The PDK used here is ASAP7 with modified .lib files: the timing, capacitance and power values were changed, while the .lef, .gds and wire RC files are unchanged. All results below are for the modified .lib, and differ from what the original PDK gives.

$ cat src/rtl/mips_reg_trace_unit_pkg.sv
// Shared definitions for the register-write tracer: FSM states, entry layout.
package mips_reg_trace_unit_pkg;

  localparam int REG_W    = 5;
  localparam int NUM_REGS = 32;

  typedef enum logic [1:0] {
    ST_IDLE  = 2'd0,
    ST_ARMED = 2'd1,
    ST_DONE  = 2'd2
  } trace_state_t;

  // Entry is {ts, reg, data}; data sits at bit 0.
  function automatic int entry_w(input int ts_w, input int data_w);
    return ts_w + REG_W + data_w;
  endfunction

  function automatic int reg_lsb(input int data_w);
    return data_w;
  endfunction

  function automatic int ts_lsb(input int data_w);
    return data_w + REG_W;
  endfunction

endpackage

$ cat src/rtl/mips_reg_trace_unit_fifo.sv
// Synchronous first-word-fall-through FIFO holding trace entries.
// A push into a full FIFO is accepted only when a pop happens in the same cycle.
module trace_fifo #(
  parameter  int DEPTH = 16,
  parameter  int WIDTH = 8,
  localparam int AW    = $clog2(DEPTH),
  localparam int LW    = $clog2(DEPTH + 1)
) (
  input  logic             mips_clk,
  input  logic             mips_rst,
  input  logic             push,
  input  logic             pop,
  input  logic [WIDTH-1:0] wdata,
  output logic [WIDTH-1:0] rdata,
  output logic             full,
  output logic             empty,
  output logic [LW-1:0]    level
);

  logic [WIDTH-1:0] mem [DEPTH];
  logic [AW-1:0]    wr_ptr, rd_ptr;
  logic             do_push, do_pop;

  assign full    = (level == LW'(DEPTH));
  assign empty   = (level == '0);
  assign do_pop  = pop && !empty;
  assign do_push = push && (!full || do_pop);
  // Head is shown only while valid so the output reads zero when empty.
  assign rdata   = empty ? '0 : mem[rd_ptr];

  // Storage array; contents are don't-care until written.
  always_ff @(posedge mips_clk) begin
    if (do_push) mem[wr_ptr] <= wdata;
  end

  // Pointers and occupancy; depth is a power of two so pointers wrap naturally.
  always_ff @(posedge mips_clk or negedge mips_rst) begin
    if (!mips_rst) begin
      wr_ptr <= '0;
      rd_ptr <= '0;
      level  <= '0;
    end else begin
      if (do_push) wr_ptr <= wr_ptr + AW'(1);
      if (do_pop)  rd_ptr <= rd_ptr + AW'(1);
      case ({do_push, do_pop})
        2'b10:   level <= level + LW'(1);
        2'b01:   level <= level - LW'(1);
        default: level <= level;
      endcase
    end
  end

endmodule

$ cat src/rtl/mips_reg_trace_unit.sv
// Register-write tracer: snoops the regfile write port, filters by mask and
// optional change-only mode, timestamps events and streams them out of a FIFO.
module mips_reg_trace_unit
  import mips_reg_trace_unit_pkg::*;
#(
  parameter  int DATA_W      = 32,
  parameter  int TS_W        = 16,
  parameter  int DEPTH       = 16,
  parameter  int CYCLE_LIMIT = 1000,
  parameter  int CHANGE_ONLY = 0,
  localparam int ENTRY_W     = entry_w(TS_W, DATA_W),
  localparam int LVL_W       = $clog2(DEPTH + 1)
) (
  input  logic               mips_clk,
  input  logic               mips_rst,
  input  logic               trace_en,
  input  logic               clr_stat,
  input  logic [31:0]        trace_mask,
  input  logic               rf_we,
  input  logic [REG_W-1:0]   rf_waddr,
  input  logic [DATA_W-1:0]  rf_wdata,
  output logic               out_valid,
  input  logic               out_ready,
  output logic [ENTRY_W-1:0] out_data,
  output logic [LVL_W-1:0]   fifo_level,
  output logic               overflow,
  output logic [15:0]        drop_cnt,
  output logic               done,
  output logic [1:0]         state
);

  localparam int ARM_W  = (CYCLE_LIMIT > 1) ? $clog2(CYCLE_LIMIT) : 1;
  localparam int LIM_M1 = (CYCLE_LIMIT == 0) ? 0 : CYCLE_LIMIT - 1;

  trace_state_t      st;
  logic [TS_W-1:0]   ts;
  logic [ARM_W-1:0]  arm_cnt;
  logic [DATA_W-1:0] shadow [NUM_REGS];
  logic              evt, changed, pop, full, empty, drop;

  assign state = st;
  assign done  = (st == ST_DONE);

  // Free-running timestamp, wraps at 2^TS_W.
  always_ff @(posedge mips_clk or negedge mips_rst) begin
    if (!mips_rst) ts <= '0;
    else           ts <= ts + TS_W'(1);
  end

  // Capture window FSM; arm_cnt counts cycles spent in ARMED.
  always_ff @(posedge mips_clk or negedge mips_rst) begin
    if (!mips_rst) begin
      st      <= ST_IDLE;
      arm_cnt <= '0;
    end else begin
      case (st)
        ST_IDLE: if (trace_en) begin
          st      <= ST_ARMED;
          arm_cnt <= '0;
        end
        ST_ARMED: begin
          if (!trace_en)
            st <= ST_IDLE;
          else if (CYCLE_LIMIT != 0 && arm_cnt == ARM_W'(LIM_M1))
            st <= ST_DONE;
          else if (CYCLE_LIMIT != 0)
            arm_cnt <= arm_cnt + ARM_W'(1);
        end
        ST_DONE: if (clr_stat) st <= ST_IDLE;
        default: st <= ST_IDLE;
      endcase
    end
  end

  // Shadow copy of the regfile, updated on every real write whatever the mask.
  always_ff @(posedge mips_clk or negedge mips_rst) begin
    if (!mips_rst) begin
      for (int i = 0; i < NUM_REGS; i++) shadow[i] <= '0;
    end else if (rf_we && rf_waddr != '0) begin
      shadow[rf_waddr] <= rf_wdata;
    end
  end

  // Event filter; compares against the shadow value before this write lands.
  assign changed = (rf_wdata != shadow[rf_waddr]);
  assign evt     = (st == ST_ARMED) && rf_we && (rf_waddr != '0) &&
                   trace_mask[rf_waddr] && ((CHANGE_ONLY == 0) || changed);
  assign pop       = out_valid && out_ready;
  assign drop      = evt && full && !pop;
  assign out_valid = !empty;

  trace_fifo #(.DEPTH(DEPTH), .WIDTH(ENTRY_W)) u_fifo (
    .mips_clk (mips_clk),
    .mips_rst (mips_rst),
    .push     (evt),
    .pop      (pop),
    .wdata    ({ts, rf_waddr, rf_wdata}),
    .rdata    (out_data),
    .full     (full),
    .empty    (empty),
    .level    (fifo_level)
  );

  // Loss accounting; a clear in the same cycle as a drop still records that drop.
  always_ff @(posedge mips_clk or negedge mips_rst) begin
    if (!mips_rst) begin
      overflow <= 1'b0;
      drop_cnt <= '0;
    end else if (clr_stat) begin
      overflow <= drop;
      drop_cnt <= drop ? 16'd1 : 16'd0;
    end else if (drop) begin
      overflow <= 1'b1;
      if (drop_cnt != 16'hFFFF) drop_cnt <= drop_cnt + 16'd1;
    end
  end

endmodule

$ cat config.mk
export PLATFORM = asap7
export DESIGN_NAME = mips_reg_trace_unit
export DESIGN_NICKNAME = d
export VERILOG_FILES = /design/src/rtl/mips_reg_trace_unit_pkg.sv /design/src/rtl/mips_reg_trace_unit_fifo.sv /design/src/rtl/mips_reg_trace_unit.sv
export SDC_FILE = /design/constraint.sdc
export NUM_CORES = 1
export LEC_CHECK = 0
export BC_NLDM_LIB_FILES = /design/modified/asap7sc7p5t_AO_RVT_FF_nldm_211120.lib /design/modified/asap7sc7p5t_INVBUF_RVT_FF_nldm_220122.lib /design/modified/asap7sc7p5t_OA_RVT_FF_nldm_211120.lib /design/modified/asap7sc7p5t_SIMPLE_RVT_FF_nldm_211120.lib /design/modified/asap7sc7p5t_SEQ_RVT_FF_nldm_220123.lib
export BUFFER_PORTS_ARGS = -buffer_cell BUFx2_ASAP7_75t_R
export CAP_MARGIN = 15
export CORE_MARGIN = 2
export CORE_UTILIZATION = 50
export CORNER = BC
export CTS_BUF_LIST = BUFx4_ASAP7_75t_R BUFx8_ASAP7_75t_R
export DETAILED_ROUTE_END_ITERATION = 7
export GPL_TIMING_DRIVEN = 0
export PLACE_DENSITY_LB_ADDON = 0.12
export RECOVER_POWER = 100
export SLEW_MARGIN = 20
export SYNTH_ARGS = -nofsm -noshare
export SYNTH_HDL_FRONTEND = slang
export SYNTH_SLANG_ARGS = --single-unit
$ cat constraint.sdc
# times in ps, capacitances in fF
create_clock -name mips_clk -period 355 [get_ports mips_clk]
set_input_delay 17.75 -clock mips_clk [delete_from_list [all_inputs] [get_ports mips_clk]]
set_output_delay 17.75 -clock mips_clk [all_outputs]
set_load 5 [all_outputs]
$ cat asap7_excerpts/config.mk
# Excerpt of asap7/config.mk
# The design's config.mk overrides what is set with ?=.
export DONT_USE_CELLS          = *x1p*_ASAP7* *xp*_ASAP7*
export DONT_USE_CELLS          += SDF* ICG*
export MIN_ROUTING_LAYER       ?= M2
export MIN_CLK_ROUTING_LAYER   ?= M4
export MAX_ROUTING_LAYER       ?= M7
$ cat asap7_excerpts/tech.lef
# Excerpt of asap7/lef/asap7_tech_1x_201209.lef
LAYER M2
  TYPE ROUTING ;
  DIRECTION HORIZONTAL ;
  WIDTH 0.018 ;
  PITCH 0.045 0.036 ;
END M2
LAYER M3
  TYPE ROUTING ;
  DIRECTION VERTICAL ;
  PITCH 0.036 ;
  WIDTH 0.018 ;
END M3
LAYER M4
  TYPE ROUTING ;
  DIRECTION HORIZONTAL ;
  PITCH 0.048 ;
  WIDTH 0.024 ;
END M4
LAYER M5
  TYPE ROUTING ;
  DIRECTION VERTICAL ;
  PITCH 0.048 ;
  WIDTH 0.024 ;
END M5
LAYER M6
  TYPE ROUTING ;
  DIRECTION HORIZONTAL ;
  PITCH 0.064 ;
  WIDTH 0.032 ;
END M6
LAYER M7
  TYPE ROUTING ;
  DIRECTION VERTICAL ;
  PITCH 0.064 ;
  WIDTH 0.032 ;
  TYPE ROUTING ;
  DIRECTION VERTICAL ;
END M7
# Excerpt of asap7/lef/asap7sc7p5t_28_R_1x_220121a.lef
SITE asap7sc7p5t
  CLASS CORE ;
  SIZE 0.054 BY 0.270 ;
END asap7sc7p5t
$ cat asap7_excerpts/setRC.tcl
# Excerpt of asap7/setRC.tcl
# Resistance in kohm and capacitance in fF, per um of wire. Final timing uses extracted values instead.
set_layer_rc -layer M2 -resistance 4.62311E-02 -capacitance 1.84542E-01
set_layer_rc -layer M3 -resistance 3.63251E-02 -capacitance 1.53955E-01
set_layer_rc -layer M4 -resistance 2.03083E-02 -capacitance 1.89434E-01
set_layer_rc -layer M5 -resistance 1.93005E-02 -capacitance 1.71593E-01
set_layer_rc -layer M6 -resistance 1.18619E-02 -capacitance 1.76146E-01
set_layer_rc -layer M7 -resistance 1.25311E-02 -capacitance 1.47030E-01
set_wire_rc -signal -resistance 3.23151E-02 -capacitance 1.73323E-01
set_wire_rc -clock -resistance 5.13971E-02 -capacitance 1.44549E-01
$ cat asap7_excerpts/modified/cells.lib
/* Modified .lib (not the original ASAP7 values) */
/* An excerpt, not the whole library; the values are the modified ones that the flow read. It holds,
   for a selection of cell families, the type with the most instances after synthesis of the first
   run. Some cells of the worst setup path after layout of the first run are included. Delay tables
   are given for some arcs of that path, cut to the rows and columns near its slews and loads.
   Further tables are examples, with their first few index points only. Units and nominal
   conditions, the same in each file, are given once. Other cells, attributes and tables are
   omitted. */
/* /design/modified/asap7sc7p5t_AO_RVT_FF_nldm_211120.lib (modified) */
library (asap7sc7p5t_AO_RVT_FF_nldm_211120) {
  delay_model : table_lookup;
  capacitive_load_unit (1,ff);
  leakage_power_unit : "1pW";
  time_unit : "1ps";
  voltage_unit : "1V";
  nom_voltage : 0.77;
  lu_table_template (delay_template_7x7_x1) {
    variable_1 : input_net_transition;
    variable_2 : total_output_net_capacitance;
  }
  cell (AO21x1_ASAP7_75t_R) {
    area : 0.08748;
    leakage_power () {
      value : 100.879;
    }
    pin (Y) {
      direction : output;
      function : "(A1 * A2) + (B)";
      timing () {
        related_pin : "A1";
        timing_sense : positive_unate;
        timing_type : combinational;
        cell_rise (delay_template_7x7_x1) {
          index_1 ("5, 10, 20");
          index_2 ("0.72, 1.44");
          values ( \
            "12.0594, 14.2841", \
            "12.9181, 15.1464", \
            "14.3398, 16.6088" \
          );
        }
      }
    }
    pin (A1) {
      direction : input;
      capacitance : 0.713009;
    }
    pin (A2) {
      direction : input;
      capacitance : 0.729299;
    }
    pin (B) {
      direction : input;
      capacitance : 0.729632;
    }
  }
}
/* /design/modified/asap7sc7p5t_INVBUF_RVT_FF_nldm_220122.lib (modified) */
library (asap7sc7p5t_INVBUF_RVT_FF_nldm_211120) {
  lu_table_template (delay_template_7x7_x1) {
    variable_1 : input_net_transition;
    variable_2 : total_output_net_capacitance;
  }
  cell (BUFx2_ASAP7_75t_R) {
    area : 0.0729;
    leakage_power () {
      value : 73.9318;
    }
    pin (Y) {
      direction : output;
      function : "A";
    }
    pin (A) {
      direction : input;
      capacitance : 0.588583;
    }
  }
  cell (BUFx3_ASAP7_75t_R) {
    area : 0.08748;
    pin (Y) {
      direction : output;
      function : "A";
      timing () {
        related_pin : "A";
        timing_sense : positive_unate;
        timing_type : combinational;
        cell_fall (delay_template_7x7_x1) {
          index_1 ("20, 40");
          index_2 ("1.44, 2.88, 5.76, 11.52");
          values ( \
            "21.0919, 23.1016, 26.495, 32.5105", \
            "26.8211, 28.9919, 32.5358, 38.6696" \
          );
        }
      }
    }
    pin (A) {
      direction : input;
      capacitance : 0.707383;
    }
  }
  cell (BUFx6f_ASAP7_75t_R) {
    area : 0.1458;
    pin (Y) {
      direction : output;
      function : "A";
      timing () {
        related_pin : "A";
        timing_sense : positive_unate;
        timing_type : combinational;
        cell_fall (delay_template_7x7_x1) {
          index_1 ("10, 20, 40, 80");
          index_2 ("2.88, 5.76, 11.52");
          values ( \
            "16.7064, 18.7301, 22.1813", \
            "20.5508, 22.6059, 25.9938", \
            "26.0684, 28.2375, 31.7825", \
            "33.8079, 36.1666, 39.9791" \
          );
        }
      }
    }
    pin (A) {
      direction : input;
      capacitance : 1.35982;
    }
  }
  cell (INVx1_ASAP7_75t_R) {
    area : 0.04374;
    leakage_power () {
      value : 22.8313;
    }
    pin (Y) {
      direction : output;
      function : "!A";
      timing () {
        related_pin : "A";
        timing_sense : negative_unate;
        timing_type : combinational;
        cell_rise (delay_template_7x7_x1) {
          index_1 ("5, 10");
          index_2 ("0.72, 1.44, 2.88");
          values ( \
            "3.7066, 5.11599, 7.87579", \
            "4.76141, 6.31614, 9.0635" \
          );
        }
      }
    }
    pin (A) {
      direction : input;
      capacitance : 0.813622;
    }
  }
}
/* /design/modified/asap7sc7p5t_OA_RVT_FF_nldm_211120.lib (modified) */
library (asap7sc7p5t_OA_RVT_FF_nldm_211120) {
  lu_table_template (delay_template_7x7_x1) {
    variable_1 : input_net_transition;
    variable_2 : total_output_net_capacitance;
  }
  power_lut_template (power_template_7x7_x1) {
    variable_1 : input_transition_time;
    variable_2 : total_output_net_capacitance;
  }
  cell (OA21x2_ASAP7_75t_R) {
    area : 0.10206;
    leakage_power () {
      value : 93.5305;
    }
    pin (Y) {
      direction : output;
      function : "(A1 * B) + (A2 * B)";
      timing () {
        related_pin : "A1";
        timing_sense : positive_unate;
        timing_type : combinational;
        cell_fall (delay_template_7x7_x1) {
          index_1 ("5, 10");
          index_2 ("2.88, 5.76");
          values ( \
            "25.901, 31.378", \
            "27.313, 32.7933" \
          );
        }
      }
      internal_power () {
        related_pin : "B";
        when : "(!A1 * A2)";
        rise_power (power_template_7x7_x1) {
          index_1 ("5, 10, 20");
          index_2 ("1.44, 2.88, 5.76");
          values ( \
            "0.240999, 0.252152, 0.26458", \
            "0.23445, 0.244863, 0.257952", \
            "0.229171, 0.236623, 0.241213" \
          );
        }
      }
    }
    pin (A1) {
      direction : input;
      capacitance : 0.704927;
    }
    pin (A2) {
      direction : input;
      capacitance : 0.739279;
    }
    pin (B) {
      direction : input;
      capacitance : 0.725406;
    }
  }
}
/* /design/modified/asap7sc7p5t_SIMPLE_RVT_FF_nldm_211120.lib (modified) */
library (asap7sc7p5t_SIMPLE_RVT_FF_nldm_250407) {
  lu_table_template (delay_template_7x7) {
    variable_1 : input_net_transition;
    variable_2 : total_output_net_capacitance;
  }
  power_lut_template (power_template_7x7) {
    variable_1 : input_transition_time;
    variable_2 : total_output_net_capacitance;
  }
  cell (AND2x2_ASAP7_75t_R) {
    area : 0.08748;
    cell_leakage_power : 118.806;
    leakage_power () {
      value : 118.806;
    }
    pin (Y) {
      direction : output;
      function : "(A * B)";
    }
    pin (A) {
      direction : input;
      capacitance : 0.599459;
    }
    pin (B) {
      direction : input;
      capacitance : 0.611632;
    }
  }
  cell (AND3x1_ASAP7_75t_R) {
    area : 0.08748;
    pin (Y) {
      direction : output;
      function : "(A * B * C)";
      timing () {
        related_pin : "C";
        timing_sense : positive_unate;
        timing_type : combinational;
        cell_fall (delay_template_7x7) {
          index_1 ("5, 10, 20");
          index_2 ("0.72, 1.44");
          values ( \
            "8.79456, 10.2988", \
            "10.0891, 11.5913", \
            "12.3004, 13.8276" \
          );
        }
      }
    }
    pin (A) {
      direction : input;
      capacitance : 0.692521;
    }
    pin (B) {
      direction : input;
      capacitance : 0.649194;
    }
    pin (C) {
      direction : input;
      capacitance : 0.684142;
    }
  }
  cell (FAx1_ASAP7_75t_R) {
    area : 0.20412;
    cell_leakage_power : 110.527;
    leakage_power () {
      value : 110.527;
    }
    pin (CON) {
      direction : output;
      function : "(!A * !B) + (!A * !CI) + (!B * !CI)";
      timing () {
        related_pin : "A";
        timing_sense : negative_unate;
        timing_type : combinational;
        cell_rise (delay_template_7x7) {
          index_1 ("5, 10");
          index_2 ("0.72, 1.44, 2.88");
          values ( \
            "16.9958, 21.5695, 30.6163", \
            "18.6345, 23.2235, 32.2972" \
          );
        }
      }
    }
    pin (SN) {
      direction : output;
      function : "(A * B * !CI) + (A * !B * CI) + (!A * B * CI) + (!A * !B * !CI)";
    }
    pin (A) {
      direction : input;
      capacitance : 2.26804;
    }
    pin (B) {
      direction : input;
      capacitance : 2.4886;
    }
    pin (CI) {
      direction : input;
      capacitance : 1.83293;
    }
  }
  cell (NAND2x1_ASAP7_75t_R) {
    area : 0.08748;
    cell_leakage_power : 44.5439;
    leakage_power () {
      value : 44.5439;
    }
    pin (Y) {
      direction : output;
      function : "(!A) + (!B)";
      timing () {
        related_pin : "A";
        timing_sense : negative_unate;
        timing_type : combinational;
        cell_rise (delay_template_7x7) {
          index_1 ("5, 10");
          index_2 ("0.72, 1.44, 2.88");
          values ( \
            "5.50601, 6.92761, 9.691", \
            "6.66973, 8.09982, 10.882" \
          );
        }
      }
      internal_power () {
        related_pin : "B";
        rise_power (power_template_7x7) {
          index_1 ("5, 10");
          index_2 ("0.72, 1.44, 2.88");
          values ( \
            "0.435107, 0.475712, 0.512865", \
            "0.396843, 0.432072, 0.473049" \
          );
        }
      }
    }
    pin (A) {
      direction : input;
      capacitance : 1.56452;
    }
    pin (B) {
      direction : input;
      capacitance : 1.5668;
    }
  }
  cell (NOR2x1_ASAP7_75t_R) {
    area : 0.08748;
    cell_leakage_power : 36.6983;
    leakage_power () {
      value : 36.6983;
    }
    pin (Y) {
      direction : output;
      function : "(!A * !B)";
      timing () {
        related_pin : "A";
        timing_sense : negative_unate;
        timing_type : combinational;
        cell_rise (delay_template_7x7) {
          index_1 ("5, 10, 20");
          index_2 ("0.72, 1.44, 2.88");
          values ( \
            "7.82545, 10.0042, 14.2655", \
            "9.23107, 11.4793, 15.762", \
            "11.042, 13.7225, 18.4812" \
          );
        }
      }
    }
    pin (A) {
      direction : input;
      capacitance : 1.43806;
    }
    pin (B) {
      direction : input;
      capacitance : 1.45753;
    }
  }
  cell (OR3x1_ASAP7_75t_R) {
    area : 0.08748;
    cell_leakage_power : 64.0699;
    leakage_power () {
      value : 64.0699;
    }
    pin (Y) {
      direction : output;
      function : "(A) + (B) + (C)";
      timing () {
        related_pin : "B";
        timing_sense : positive_unate;
        timing_type : combinational;
        cell_fall (delay_template_7x7) {
          index_1 ("10, 20, 40");
          index_2 ("0.72, 1.44");
          values ( \
            "20.6803, 23.2893", \
            "22.9243, 25.5311", \
            "26.5073, 29.1998" \
          );
        }
      }
    }
    pin (A) {
      direction : input;
      capacitance : 0.804045;
    }
    pin (B) {
      direction : input;
      capacitance : 0.75422;
    }
    pin (C) {
      direction : input;
      capacitance : 0.79491;
    }
  }
  cell (TIEHIx1_ASAP7_75t_R) {
    area : 0.04374;
    cell_leakage_power : 0.691877;
    leakage_power () {
      value : 0.691877;
    }
    pin (H) {
      direction : output;
      function : "1";
    }
  }
  cell (XNOR2x2_ASAP7_75t_R) {
    area : 0.16038;
    cell_leakage_power : 101.881;
    leakage_power () {
      value : 101.881;
    }
    pin (Y) {
      direction : output;
      function : "(A * B) + (!A * !B)";
      timing () {
        related_pin : "A";
        timing_sense : non_unate;
        timing_type : combinational;
        cell_rise (delay_template_7x7) {
          index_1 ("5, 10");
          index_2 ("1.44, 2.88");
          values ( \
            "21.15, 23.4628", \
            "22.3285, 24.6468" \
          );
        }
      }
    }
    pin (A) {
      direction : input;
      capacitance : 1.13635;
    }
    pin (B) {
      direction : input;
      capacitance : 1.06506;
    }
  }
}
/* /design/modified/asap7sc7p5t_SEQ_RVT_FF_nldm_220123.lib (modified) */
library (asap7sc7p5t_SEQ_RVT_FF_nldm_220123) {
  lu_table_template (delay_template_7x7) {
    variable_1 : input_net_transition;
    variable_2 : total_output_net_capacitance;
  }
  power_lut_template (passive_power_template_7x1) {
    variable_1 : input_transition_time;
  }
  cell (DFFASRHQNx1_ASAP7_75t_R) {
    area : 0.37908;
    pin (QN) {
      direction : output;
      function : "IQN";
      timing () {
        related_pin : "CLK";
        timing_sense : non_unate;
        timing_type : rising_edge;
        cell_fall (delay_template_7x7) {
          index_1 ("5, 10, 20, 40");
          index_2 ("2.88, 5.76, 11.52");
          values ( \
            "40.2107, 48.4953, 61.8561", \
            "41.5333, 49.8154, 63.1757", \
            "43.9452, 52.2278, 65.5858", \
            "47.5036, 55.7928, 69.159" \
          );
        }
      }
    }
    pin (CLK) {
      direction : input;
      capacitance : 0.639003;
    }
    pin (D) {
      direction : input;
      capacitance : 0.791755;
    }
    pin (RESETN) {
      direction : input;
      capacitance : 1.01969;
    }
    pin (SETN) {
      direction : input;
      capacitance : 1.47886;
    }
    ff (IQN,IQNN) {
      clear : "!SETN";
      clocked_on : "CLK";
      next_state : "!D";
      preset : "!RESETN";
    }
  }
  cell (DFFHQNx1_ASAP7_75t_R) {
    area : 0.2916;
    leakage_power () {
      value : 120.558;
    }
    pin (QN) {
      direction : output;
      function : "IQN";
    }
    pin (CLK) {
      direction : input;
      capacitance : 0.662953;
      internal_power () {
        when : "(!D * !QN)";
        fall_power (passive_power_template_7x1) {
          index_1 ("5, 10");
          values ( \
            "0.992716, 0.984703" \
          );
        }
      }
    }
    pin (D) {
      direction : input;
      capacitance : 0.789114;
    }
    ff (IQN,IQNN) {
      clocked_on : "CLK";
      next_state : "!D";
    }
  }
}
# results with the modified .lib
**Word level (Yosys, flattened, before mapping)**

Memory sizes are Yosys's and may differ from the RTL's.
Index checks and enable logic that the tools add are counted.

- $lt $le $gt $ge: 1
- Equal/unequal tests: 12
- Reductions and logical operators: 22
- $add $sub $neg: 7
- Multiplexer cells: 21

Operator list:

| kind | number |
|---|---|
| $mux 53 | 1 |
| $mux 16 | 3 |
| $add 16x1->16 const B | 2 |
| $mux 10 | 3 |
| $pmux 10 s2 | 1 |
| $ne 16x16->1 const B | 1 |
| $add 10x1->10 const B | 1 |
| $eq 10x10->1 const B | 1 |
| $pmux 5 s2 | 1 |
| $add 4x1->4 const B | 2 |
| $logic_and 1x1->1 | 8 |
| $mux 2 | 4 |
| $ne 2x2->1 const B | 4 |
| $reduce_bool 2->1 | 4 |
| $lt 5x6->1 const B | 1 |
| $mux 1 | 6 |
| $pmux 2 s3 | 1 |
| $add 5x1->5 const B | 1 |
| $bmux 1 s5 | 1 |
| $eq 5x5->1 const B | 1 |
| $logic_not 5->1 | 1 |
| $reduce_bool 5->1 | 1 |
| $sub 5x1->5 const B | 1 |
| $eq 2x1->1 const B | 2 |
| other kinds (8) | 11 |

- Logic and storage cells: 72
- Memories kept: 1
- Input bits: 75
- Register bits: 58
- Output and inout port bits: 79
- Memory bits (writable): 848

Memories:

| memory | words | bits a word | read ports | clocked after Yosys merged registers in | wr ports | line | RTL |
|---|---|---|---|---|---|---|---|
| u_fifo.mem | 16 | 53 | 1 | 0 | 1 | mips_reg_trace_unit_fifo.sv:20 | `logic [WIDTH-1:0] mem [DEPTH];` |

**Depth between registers and ports, before layout**

Gate-level depths: netlist of the first run.

- Depth after elaboration: 8
- Gate-level depth with buffers: 17
- Gate-level depth less buffers: 14

**Cells and area by module**

Synthesis of the first run repeated with hierarchy kept, for this count alone.

- Cell total of the unflattened synthesis: 4,595
- Area, all modules: 605.362 µm²

By module, submodules not included:

| module | area an instance (µm²) | seq. area each (µm²) | cells each | instances |
|---|---|---|---|---|
| trace_fifo | 561.286 | 252.205 | 4,267 | 1 |
| mips_reg_trace_unit | 44.075 | 17.059 | 328 | 1 |

**Worst setup path before layout of the first run**

OpenSTA, ideal clock, no wires.

- Path kind: in2reg
- From: in rf_waddr[2]
- To: reg u_fifo.level[3]
- Buffers on the path: 2
- Data required time: 350.4 ps
- Path slack: -0.5 ps
- Cell stages on the path: 14
- Arrival: 350.9 ps
- Library setup time: 4.6 ps
- Cell sequence: BUFx2 -> NOR2x1 -> AO33x2 -> OAI21x1 -> AND4x1 -> BUFx2 -> AO21x1 -> INVx1 -> FAx1 -> INVx1 -> FAx1 -> OR2x2 -> OAI22x1 -> OR2x2

- Cells in the longest elaborated chain, start to end: 6
- Elaborated cells between the ends (all ways): 10
- Classes of those cells: eq/ne (2); mux (3); reduce/logical (5)

RTL lines:

| what | line | RTL |
|---|---|---|
| start: declaration | mips_reg_trace_unit.sv:20 | `input logic [REG_W-1:0] rf_waddr,` |
| $bmux 1 s5 or $reduce_bool 5->1 (tied branches) | mips_reg_trace_unit.sv:87, mips_reg_trace_unit.sv:86 |  |
| $mux 1 (implied by the code) or $logic_and 1x1->1 (tied branches) | mips_reg_trace_unit.sv:87, mips_reg_trace_unit.sv:86 |  |
| $logic_and 1x1->1 * | mips_reg_trace_unit.sv:86 | `assign evt = (st == ST_ARMED) && rf_we && (rf_waddr != '0) &&` |
| $logic_and 1x1->1 * | mips_reg_trace_unit_fifo.sv:27 | `assign do_push = push && (!full \|\| do_pop);` |
| $eq 2x1->1 or $eq 2x2->1 (tied branches) | mips_reg_trace_unit_fifo.sv:45 | `case ({do_push, do_pop})` |
| $pmux 5 s2 or $reduce_bool 2->1 (tied branches) | n/a |  |
| end signal: assignment | mips_reg_trace_unit_fifo.sv:46 | `2'b10: level <= level + LW'(1);` |
| end signal: assignment | mips_reg_trace_unit_fifo.sv:47 | `2'b01: level <= level - LW'(1);` |
| end signal: assignment | mips_reg_trace_unit_fifo.sv:48 | `default: level <= level;` |
| end: declaration | mips_reg_trace_unit_fifo.sv:17 | `output logic [LW-1:0] level` |

Every way passes the cells marked *; elsewhere a longest branch is shown, timed or not. The select of a mux whose other input is x is not followed.
A chain may end at the register's enable or synchronous reset.

**Final worst setup path of the first run**

- From: reg u_fifo.rd_ptr[0]
- To: out out_data[40]

- Cells in the longest elaborated chain, start to end: 2

RTL lines:

| what | line | RTL |
|---|---|---|
| start: declaration | mips_reg_trace_unit_fifo.sv:21 | `logic [AW-1:0] wr_ptr, rd_ptr;` |
| start signal: assignment | mips_reg_trace_unit_fifo.sv:44 | `if (do_pop) rd_ptr <= rd_ptr + AW'(1);` |
| $mem_v2 16x53 | n/a |  |
| $mux 53 | mips_reg_trace_unit_fifo.sv:29 | `assign rdata = empty ? '0 : mem[rd_ptr];` |
| end: declaration | mips_reg_trace_unit.sv:24 | `output logic [ENTRY_W-1:0] out_data,` |

Every way passes these cells.

**Cells and area after synthesis of the first run, for the excerpt's cell types**

Cells by type:

| library cell | number | area of all instances (µm²) |
|---|---|---|
| DFFHQNx1 | 848 | 247.277 |
| NAND2x1 | 818 | 71.559 |
| OA21x2 | 602 | 61.440 |
| AND2x2 | 558 | 48.814 |
| INVx1 | 383 | 16.752 |
| BUFx2 | 350 | 25.515 |
| AO21x1 | 295 | 25.807 |
| OR3x1 | 189 | 16.534 |
| AND3x1 | 75 | 6.561 |
| DFFASRHQNx1 | 58 | 21.987 |
| BUFx3 | 56 | 4.899 |
| BUFx6f | 18 | 2.624 |
| XNOR2x2 | 16 | 2.566 |
| NOR2x1 | 14 | 1.225 |
| FAx1 | 2 | 0.408 |
| TIEHIx1 | 1 | 0.044 |
| types not in the excerpt (19) | 747 | 89.302 |
| total | 5,030 | 643.313 |

**Worst setup path after layout of the first run, arc by arc**

Loads are pin plus wire capacitance. Wire resistance can move a delay away from a plain table lookup.

- Path kind: reg2out
- Clock arrival at the launching flip-flop: 100.1 ps

Arc by arc:

| library cell | arc | transitions | input wire delay (ps) | input transition (ps) | load capacitance (fF) | arc delay (ps) | output arrival (ps) |
|---|---|---|---|---|---|---|---|
| DFFASRHQNx1 | CLK->QN | rise->fall | 0.0 | 15.7 | 3.09 | 43.4 | 143.5 |
| BUFx3 | A->Y | fall->fall | 0.2 | 24.4 | 5.07 | 26.8 | 170.5 |
| BUFx6f | A->Y | fall->fall | 0.4 | 15.7 | 8.29 | 22.0 | 192.9 |
| BUFx12f | A->Y | fall->fall | 1.2 | 14.5 | 28.62 | 22.2 | 216.3 |
| BUFx12f | A->Y | fall->fall | 13.4 | 47.1 | 12.13 | 28.8 | 258.5 |
| OA211x2 | A1->Y | fall->fall | 4.0 | 18.9 | 0.95 | 32.4 | 294.9 |
| OR3x1 | B->Y | fall->fall | 0.1 | 13.4 | 0.72 | 21.4 | 316.4 |
| AND3x1 | C->Y | fall->fall | 0.0 | 9.6 | 1.33 | 11.2 | 327.7 |
| OA21x2 | A1->Y | fall->fall | 0.2 | 7.7 | 4.30 | 28.5 | 356.3 |
| BUFx6f | A->Y | fall->fall | 2.2 | 22.8 | 5.26 | 22.8 | 381.3 |

- Arrival: 381.9 ps
- Data required time: 337.2 ps
- Path slack: -44.7 ps

# results with the modified .lib
==> results of run 1 <==
==> routing by layer <==
layer / part of all wire, % / GRT usage [%]
M2: 38 / 33.1
M3: 49 / 28.9
M4: 11 / 3.84
M5: 2.7 / 2.63
M6: 0 / 0
M7: 0 / 0
==> cells in the mapped netlist (14+ instances only) <==
library cell,count,area (um2)
AND2x2,558,48.8
AND3x1,75,6.56
AO21x1,295,25.8
AOI21x1,233,27.2
BUFx12f,23,6.04
BUFx2,350,25.5
BUFx3,56,4.90
BUFx6f,18,2.62
DFFASRHQNx1,58,22.0
DFFHQNx1,848,247
INVx1,383,16.8
NAND2x1,818,71.6
NOR2x1,14,1.22
OA211x2,343,40.0
OA21x2,602,61.4
OAI21x1,21,2.45
OR2x2,65,5.69
OR3x1,189,16.5
XNOR2x2,16,2.57
==> flip-flops by register name, indices dropped and copies added, names as in the netlist <==
name and cells:
state 2, u_fifo.rd_ptr 4, ts 16, drop_cnt 16
u_fifo.wr_ptr 4, u_fifo.level 5, arm_cnt 10, u_fifo.mem 848
overflow 1
==> final cells by class <==
class                           count  area [um2]  share of cell area (%)
Multi-Input combinational cell   3292         318                    43.9
Sequential cell                   906         269                    37.1
Buffer                            443        47.7                    6.58
Timing Repair Buffer              375        32.0                    4.42
Clock buffer                      178        27.0                    3.72
Inverter                          384        16.9                    2.34
Tap cell                          331        9.65                    1.33
Tie cell                           58        2.54                   0.350
Clock inverter                     31        1.79                   0.247
==> power by group through the flow <==
stage / sequential [mW] / combinational [mW] / clock, mW
after floorplan: 10.4 / 9.94 / 0
after global placement: 10.4 / 11.7 / 0
after detailed placement: 10.5 / 11.7 / 0
after CTS: 10.3 / 13.0 / 4.20
after global routing: 10.3 / 13.5 / 4.33
final: 10.3 / 13.2 / 4.20
==> worst min path at each step <==
stage / to / slack, ps / cells after the start
after floorplan: arm_cnt[0] / 3 / 0
after global placement: ts[0] / 29 / 0
after detailed placement: ts[10] / 26 / 1
after CTS: u_fifo.mem[13][34] / 0.2 / 5
after global routing: u_fifo.mem[13][36] / 5 / 5
final: ts[10] / 11 / 7
==> what timing repair did <==
action,4_1_cts,5_1_grt
gates cloned,12,9
hold buffers,187,0
setup buffers,7,8
hold endpoints to repair,640,0
pin swaps,4,22
endpoints found under the setup margin,216,368
gates resized for setup,428,75
==> worst max-delay path, cell delays in order, from the launching register on <==
cell and delay, ps:
DFFASRHQNx1 43, BUFx3 27, BUFx6f 22, BUFx12f 22, BUFx12f 29, OA211x2 32, OR3x1 21, AND3x1 11
OA21x2 28, BUFx6f 23
==> logic make-up after synthesis <==
kind of cell,share of synthesized area (%)
and+or+nand+nor,23.9
adders and majority gates,0.0635
DFF,41.9
xor gates and xnor gates,0.673
other,0.00680
AOI/OAI and AO/OA,24.7
buffers and inverters,8.72
==> per-stage QoR <==
step / worst slack (ps) / instance area, um2 / total power, mW / utilization [%] / setup TNS, ps
final: -44.7 / 725 / 27.7 / 56.8 / -3873
after global routing: -59.3 / 725 / 28.2 / 56.8 / -7415
after CTS: -50.6 / 725 / 27.4 / 56.9 / -3435
after detailed placement: -66.8 / 667 / 22.2 / 52.3 / -12115
after global placement: -62.3 / 667 / 22.1 / 52.2 / -11443
after floorplan: 1.83 / 646 / 20.3 / - / 0
==> summary.txt, run 1 <==
Job
  – Maxcap violations: 0

STA
  – Tcrit/Tclk final: 113%
  – Fmax: about 2500 MHz
  – Final worst setup slack: -44.7 ps
  – Final Hold Violating Endpoints: 0
  – Clock Skew: about 6.5 ps
  – Setup Viol. Count Final: about 320
  – Slew @ Worst Pin: ~150 ps
  – Slew headroom: 51.7%
  – RSZ-0062 raised after global routing: true
  – Final min period: ~400 ps
  – Slew Limit Fails: 0
  – Hold Worst Slack: around 11 ps

Power and ir drop
  – Peak supply drop: roughly 14 mV
  – Reg power frac: 37.1%
  – Pwr/cell area: around 38000 mW/mm2
  – Clock share of power: between 15 and 20%
  – Combinational group share of total power: 47.7%
  – LEAKAGE: about 440 nW
  – Internal power: 19.1 mW
  – Switching share of power: 30.9%
  – Switch Pwr: about 8.5 mW

Setup path
  – Crit start category: flop
  – R2R depth: 11
  – Reg2Reg Capture Point: u_fifo.mem[0][19]
  – R2R Setup Slk: -23 ps
  – Worst Setup SP: u_fifo.rd_ptr[0]
  – Setup Crit Path Kind: reg -> out
  – Worst Setup End Kind: primary output
  – CP endpoint: out_data[40]
  – Worst path arrival time: about 380 ps
  – CP max FO: 11
  – Worst EP required: ~340 ps
  – Worst r2r src: u_fifo.level[3]

Synthesis
  – Sequential fraction of the synthesis area: between 40% and 50%
  – Avg Inst Size Synth: about 0.13 um2
  – Yosys synthesis warning count: 1
  – Ys flop type: DFFHQNx1
  – #FFs+latches synth: 906
  – Mapped Area: between 600 and 700 um2
  – Synth Instances: ~5000
  – FFs w/ async S/R, synth: 6.40%
  – Count of different cell masters after synthesis: 35

Route
  – Wire per inst: 3.22 um
  – DR pass1 iterations: 6
  – Wire length on M4: ~2.1 mm
  – ANT nets after route: 0
  – Routed vias/inst: between 8 and 9
  – # DRC: 0
  – Routed M3 length: about 9.4 mm
  – M2 WL: 7.30 mm
  – Initial DRC count: ~900
  – Vias post-DR: roughly 49000
  – Final WL: 19.3 mm

Clock network
  – Root buf cell: BUFx8
  – Worst-Skew Late Latency: 101 ps
  – CTS buffer count: between 100 and 150
  – Clk slew on worst S/H paths: about 16 ps
  – H-tree depth: 3
  – Clock buffer depth: 3
  – CTS sink count: approximately 900
  – CTS tree: built

Finish
  – Layout filler cell count: 6936
  – Layout area overhead: 12.7%
  – Fin nets: around 5700
  – Most common cell after layout, fill and taps aside: DFFHQNx1
  – Post-route insts no fill: 5998
  – N_diodes: 0
  – Commonest cells after routing, fill and taps aside: DFFHQNx1, NAND2x1, OA21x2, AND2x2, BUFx2
  – Share of cells above drive strength 1: between 40% and 50%

Global route
  – GRT overflow: 0
  – Gr usage total: approximately 14%
  – Number of global-route vias before repair: 41700
  – Largest net degree at the start of global routing: 29
  – First-pass GRT wire length: 26.9 mm

Placement
  – Final HPWL DP: around 13 mm
  – Gpl congestion: between 0.6 and 0.7
  – I/O Buffers: ~150
  – Placed Instances: 5572

Die
  – Rows: ~130
  – Io pins: ~150
  – Die ar.: 0.00159 mm2
  – Die X: around 40 um
  – Initial Utilization: just over 50%
  – Chip height: ~40 um
  – Core Area: roughly 0.0013 mm2

Outcome
  – Status: complete, but fails checks
  – Violated checks: setup timing

Hold path
  – Worst Hold Class: in -> async
Power figures use the tool's default switching activity.
==> inputs of run 2 (changes only) <==
Settings changed: GPL_TIMING_DRIVEN 0 to default.
# results with the modified .lib
==> run 2 against run 1 <==
  * Die area is the same
  * The run still ends with setup timing unresolved
  * Global-route usage down 2.1 points
  * Sequential share of layout area increased by 0.81 points
==> summary.txt, run 2 (synthesized netlist as in run 1, its figures left out) <==
Clock network
  – CTS tree: built
  – Worst-Skew Late Latency: roughly 100 ps
  – Clock buffer depth: 3
  – Root buf cell: BUFx8
  – H-tree depth: 3
  – Clk slew on worst S/H paths: approximately 16 ps
  – CTS buffer count: 116
  – CTS sink count: 906

Setup path
  – CP max FO: 7
  – CP endpoint: out_data[2]
  – Setup Crit Path Kind: reg -> out
  – Worst EP required: around 340 ps
  – R2R Setup Slk: -20 ps
  – Crit start category: flop
  – Stages on worst setup path: 11
  – Reg2Reg Capture Point: u_fifo.mem[0][36]
  – CP top delay family: buffers and inverters
  – Worst path slowest cell: DFFASRHQNx1
  – Worst Setup SP: u_fifo.rd_ptr[0]
  – Worst path arrival time: 394 ps
  – Buf/Inv on CP: 5
  – R2R depth: 8
  – Worst r2r src: u_fifo.level[3]
  – Largest stage delay, worst path: 43 ps
  – Worst path cell trace: BUFx6f -> BUFx12f -> BUFx6f -> AND2x2 -> AO21x1 -> OR2x2 -> OA211x2 -> OR3x1 -> INVx1 -> OA21x2 -> BUFx2
  – Top cell by count, worst path: BUFx6f
  – Worst Setup End Kind: primary output

STA
  – Final worst setup slack: -56.3 ps
  – Setup Viol. Count Final: between 70 and 80
  – Slew @ Worst Pin: 165 ps
  – Clock Skew: between 7 and 8 ps
  – Final min period: around 410 ps
  – Tcrit/Tclk final: 116%
  – Fmax: ~2400 MHz
  – RSZ-0062 raised after global routing: true
  – Final setup TNS: -2720 ps
  – Final Hold Violating Endpoints: 0
  – Hold Worst Slack: around 12 ps
  – Slew headroom: roughly half
  – Slew Limit Fails: 0

Power and ir drop
  – Pwr/cell area: around 38000 mW/mm2
  – Combinational group share of total power: a little under half
  – Clock share of power: about 15%
  – Internal power: roughly 19 mW
  – Reg power frac: 38.2%
  – LEAKAGE: roughly 430 nW
  – Switching share of power: 30.1%
  – Switch Pwr: slightly above 8 mW
  – Peak supply drop: 10.8 mV

Finish
  – N_diodes: 0
  – Most flops, register: u_fifo.mem
  – Max reg flops: roughly 850
  – Most common cell after layout, fill and taps aside: DFFHQNx1
  – Fin nets: 5478
  – Final instance area: 710 um2
  – Layout area overhead: 10.3%
  – Share of cells above drive strength 1: approximately 45%
  – Commonest cells after routing, fill and taps aside: DFFHQNx1, NAND2x1, OA21x2, AND2x2, INVx1
  – Layout filler cell count: 6950
  – Leading registers by flop count: u_fifo.mem: 848 flops, drop_cnt: 16 flops, ts: 16 flops

Hold path
  – Worst Hold Class: in -> reg

Placement
  – I/O Buffers: ~150
  – Gpl congestion: approximately 0.57
  – Final HPWL DP: 10.1 mm
  – Post-DP Area: 657 um2

Route
  – Final WL: 16.3 mm
  – Initial DRC count: ~800
  – DR pass1 iterations: 4
  – M2 WL: ~6.7 mm
  – Routed vias/inst: 7.94
  – Wire per inst: between 2 and 3 um
  – # DRC: 0
  – Routed M3 length: between 7 and 8 mm
  – Wire length on M4: ~1.6 mm
  – Vias post-DR: approximately 46000
  – ANT nets after route: 0

Global route
  – GRT overflow: 0
  – Number of global-route vias before repair: 40400
  – Gr usage total: between 10% and 20%
  – Largest net degree at the start of global routing: between 40 and 50
  – First-pass GRT wire length: 24.0 mm

Die
  – Rows: about 130
  – Chip height: 39.9 um
  – Io pins: around 150
  – Core Area: between 0.001 and 0.0015 mm2
  – Die X: about 40 um
  – Die ar.: roughly 0.0016 mm2
  – Initial Utilization: roughly half

Outcome
  – Violated checks: setup timing
  – Status: complete, but fails checks

Job
  – Maxcap violations: 0
==> run 2: cell types whose count changed in the layout (fill, tap and decap cells not counted), sizes merged <==
cell	change
INV	+11
CKINVDC	+1
BUF	-191
NAND2	-1
==> run 2: power groups by stage <==
stage	clock network [mW]	logic, mW	registers, mW
floorplan	0	9.94	10.4
global placement	0	11.2	10.5
detailed placement	0	11.3	10.5
CTS	4.09	12.5	10.3
global route	4.23	13.0	10.4
finish	4.07	12.6	10.3
==> run 2: metrics by stage <==
stage / setup WS [ps] / std cells / util [%] / power [mW]
detailed placement: -5.27 / 5379 / 51.5 / 21.8
global route: -75.7 / 5818 / 55.6 / 27.6
finish: -56.3 / 5818 / 55.6 / 26.9
floorplan: 1.83 / 5087 / - / 20.3
global placement: -4.89 / 5379 / 51.5 / 21.7
CTS: -58.5 / 5812 / 55.8 / 26.9
==> run 2: layout make-up <==
class	count	area [um2]	share of cell area, %
multi-input combinational	3291	319	44.9
sequential	906	269	37.9
timing repair buffer	644	64.3	9.07
clock buffer	161	25.0	3.52
inverter	384	17.0	2.40
tap	331	9.65	1.36
clock inverter	43	2.95	0.415
tie	58	2.54	0.357
==> run 2: worst min path at each step <==
stage / to / from / depth (start not counted) / slack [ps]
final: u_fifo.mem[9][33] / rf_waddr[1] / 4 / 12
after global routing: u_fifo.mem[9][33] / rf_waddr[1] / 4 / 4
after CTS: overflow / rf_we / 6 / 0.9
after detailed placement: u_fifo.mem[12][40] / u_fifo.mem[12][40] / 1 / 32
after global placement: u_fifo.mem[8][44] / u_fifo.mem[8][44] / 1 / 32
after floorplan: arm_cnt[0] / mips_rst / 0 / 3
==> run 2: routing by layer <==
metal	global-route usage [%]	up-vias	part of all wire, %
M2	30.0	26200	41
M6	0	0	0
M4	2.49	272	9.8
M7	0	-	0
M1	-	17200	-
M3	24.0	2539	47
M5	1.91	0	1.9
==> run 2: worst register-to-register path, stage by stage, from the launching register on <==
cell,delay (ps)
DFFASRHQNx1,52
AND4x1,32
INVx1,7
OR3x1,46
NAND2x1,40
OR3x1,81
BUFx3,56
OA21x2,35
BUFx2,17
==> run 2: timing repair <==
action                     in CTS  in global routing
gates cloned                   34                  5
pin swaps                       6                 11
gates resized for setup       231                 29
hold endpoints to repair      675                  0
hold buffers                  170                  0
setup endpoints to repair      53                 54
setup buffers                  25                  1
==> inputs of run 3 (changes only) <==
Settings changed: REMOVE_ABC_BUFFERS from default to 1.
# results with the modified .lib
==> run 3 against run 2 <==
  * The flow still finishes with violations (setup timing)
  * Worst setup slack got worse by 11 ps
  * Clock skew up 0.36 ps
  * Global-route usage down 0.50 points
  * Wire length is 3.7% lower
  * Largest cell class unchanged
==> summary.txt, run 3 (synthesized netlist as in run 1, its figures left out) <==
Outcome
  – Status: complete, but fails checks
  – Violated checks: setup timing

Setup path
  – Worst path arrival time: 405 ps
  – Worst EP required: about 340 ps
  – CP max FO: 37
  – Setup Crit Path Kind: reg -> out
  – Worst Setup End Kind: primary output
  – Crit start category: flop

Die
  – Die ar.: approximately 0.0016 mm2
  – Initial Utilization: between 50% and 60%
  – Core Area: ~0.0013 mm2
  – Io pins: between 150 and 200
  – Rows: about 130
  – Chip height: around 40 um
  – Die X: around 40 um

Power and ir drop
  – Switching share of power: around 30%
  – Switch Pwr: 8.02 mW
  – Reg power frac: a little under two fifths
  – LEAKAGE: about 440 nW
  – Clock share of power: between 10% and 20%
  – Pwr/cell area: ~38000 mW/mm2
  – Peak supply drop: 9.50 mV
  – Internal power: 19.0 mW
  – Combinational group share of total power: approximately 47%

Placement
  – Post-place setup slack: -7.75 ps
  – Gpl congestion: around 0.56
  – Final HPWL DP: 9.74 mm
  – I/O Buffers: about 150

Global route
  – GRT overflow: 0
  – First-pass GRT wire length: between 20 and 25 mm
  – Largest net degree at the start of global routing: ~110
  – Gr usage total: between 10 and 15%
  – Number of global-route vias before repair: between 40000 and 50000

STA
  – Setup Viol. Count Final: 53
  – Clock Skew: 7.86 ps
  – Slew headroom: 2.68%
  – Tcrit/Tclk final: 119%
  – RSZ-0062 raised after global routing: true
  – Final Hold Violating Endpoints: 0
  – Final min period: 422 ps
  – Fmax: 2370 MHz
  – Slew Limit Fails: 0
  – Slew @ Worst Pin: 311 ps
  – Final worst setup slack: -67.3 ps

Route
  – Initial DRC count: 890
  – # DRC: 0
  – Routed vias/inst: 7.84
  – DR pass1 iterations: 4
  – M2 WL: 6.51 mm
  – Wire length on M4: between 1 and 1.5 mm
  – Vias post-DR: ~45000
  – ANT nets after route: 0
  – Routed M3 length: approximately 7.4 mm
  – Top sig layer: M6
  – Wire per inst: around 2.7 um
  – Final WL: around 16 mm

Finish
  – Share of cells above drive strength 1: about 45%
  – Most flops, register: u_fifo.mem
  – Commonest cells after routing, fill and taps aside: DFFHQNx1, NAND2x1, OA21x2, AND2x2, INVx1
  – Most common cell after layout, fill and taps aside: DFFHQNx1
  – Fin nets: 5461
  – Max reg flops: around 850
  – Layout area overhead: 11.0%
  – N_diodes: 0
  – Final Util: 55.9%
  – Leading registers by flop count: u_fifo.mem: 848 flops, drop_cnt: 16 flops, ts: 16 flops

Hold path
  – Worst Hold Class: in -> reg

Clock network
  – CTS sink count: 906
  – Clock buffer depth: 3
  – Root buf cell: BUFx8
  – H-tree depth: 3
  – Clk slew on worst S/H paths: about 16 ps
  – CTS buffer count: approximately 120
  – CTS tree: built
  – Worst-Skew Late Latency: 100 ps

Job
  – Maxcap violations: 0
-- run 3: power groups by stage --
stage               clock [mW]  combinational (mW)  sequential, mW
floorplan                    0                8.28            10.7
global placement             0                11.3            10.5
detailed placement           0                11.3            10.5
CTS                       4.11                12.2            10.3
global route              4.25                13.1            10.4
finish                    4.09                12.6            10.3
-- run 3: final timing paths --
check	start	end	slack [ps]	depth (start not counted)
worst max-delay path	u_fifo.rd_ptr[1]	out_data[41]	-67	6
worst min register to register	u_fifo.mem[12][39]	u_fifo.mem[12][39]	32	1
worst max register to register	ts[1]	ts[15]	51	8
worst min-delay path	rf_waddr[0]	u_fifo.mem[9][32]	14	5
max in group asynchronous	mips_rst	ts[10]	204	7
min in group asynchronous	mips_rst	state[0]	86	7
-- run 3: routing by layer --
metal | GRT usage, % | up-vias
M4 | 2.56 | 270
M1 | - | 17200
M3 | 22.8 | 2439
M7 | 0 | -
M2 | 28.9 | 25500
M5 | 1.71 | 2
M6 | 0 | 0
-- run 3: per-stage QoR --
stage          cells  power [mW]  cell area [um2]  setup TNS (ps)  hold slack (ps)
2_1_floorplan   4639        19.0              607         -230495             3.21
4_1_cts         5774        26.6              708           -2995            0.433
3_5_place_dp    5380        21.8              657            -303             31.9
3_3_place_gp    5380        21.8              657            -208             31.7
5_1_grt         5800        27.7              714           -3691             4.88
6_report        5800        27.0              714           -2888             13.6
-- run 3: layout make-up --
type                            count  area (um2)
Clock buffer                      167        25.7
Clock inverter                     36        2.22
Fill cell                        6792         562
Inverter                          384        17.1
Multi-Input combinational cell   3291         319
Sequential cell                   906         269
Tap cell                          331        9.65
Tie cell                           58        2.54
Timing Repair Buffer              626        67.8
Timing Repair inverter              1      0.0875
-- run 3: worst max-delay path, cell delays in order (launching register included) --
cell	delay [ps]
DFFASRHQNx1	51
INVx3	16
BUFx3	56
OA211x2	56
OA211x2	31
OA21x2	27
BUFx4f	21
-- run 3: what timing repair did --
item | 4_1_cts | 5_1_grt
gates cloned | 9 | 10
pin swaps | 17 | 30
setup endpoints to repair | 53 | 53
setup buffers | 16 | 16
hold buffers | 166 | 0
endpoints found under the hold margin | 678 | 0
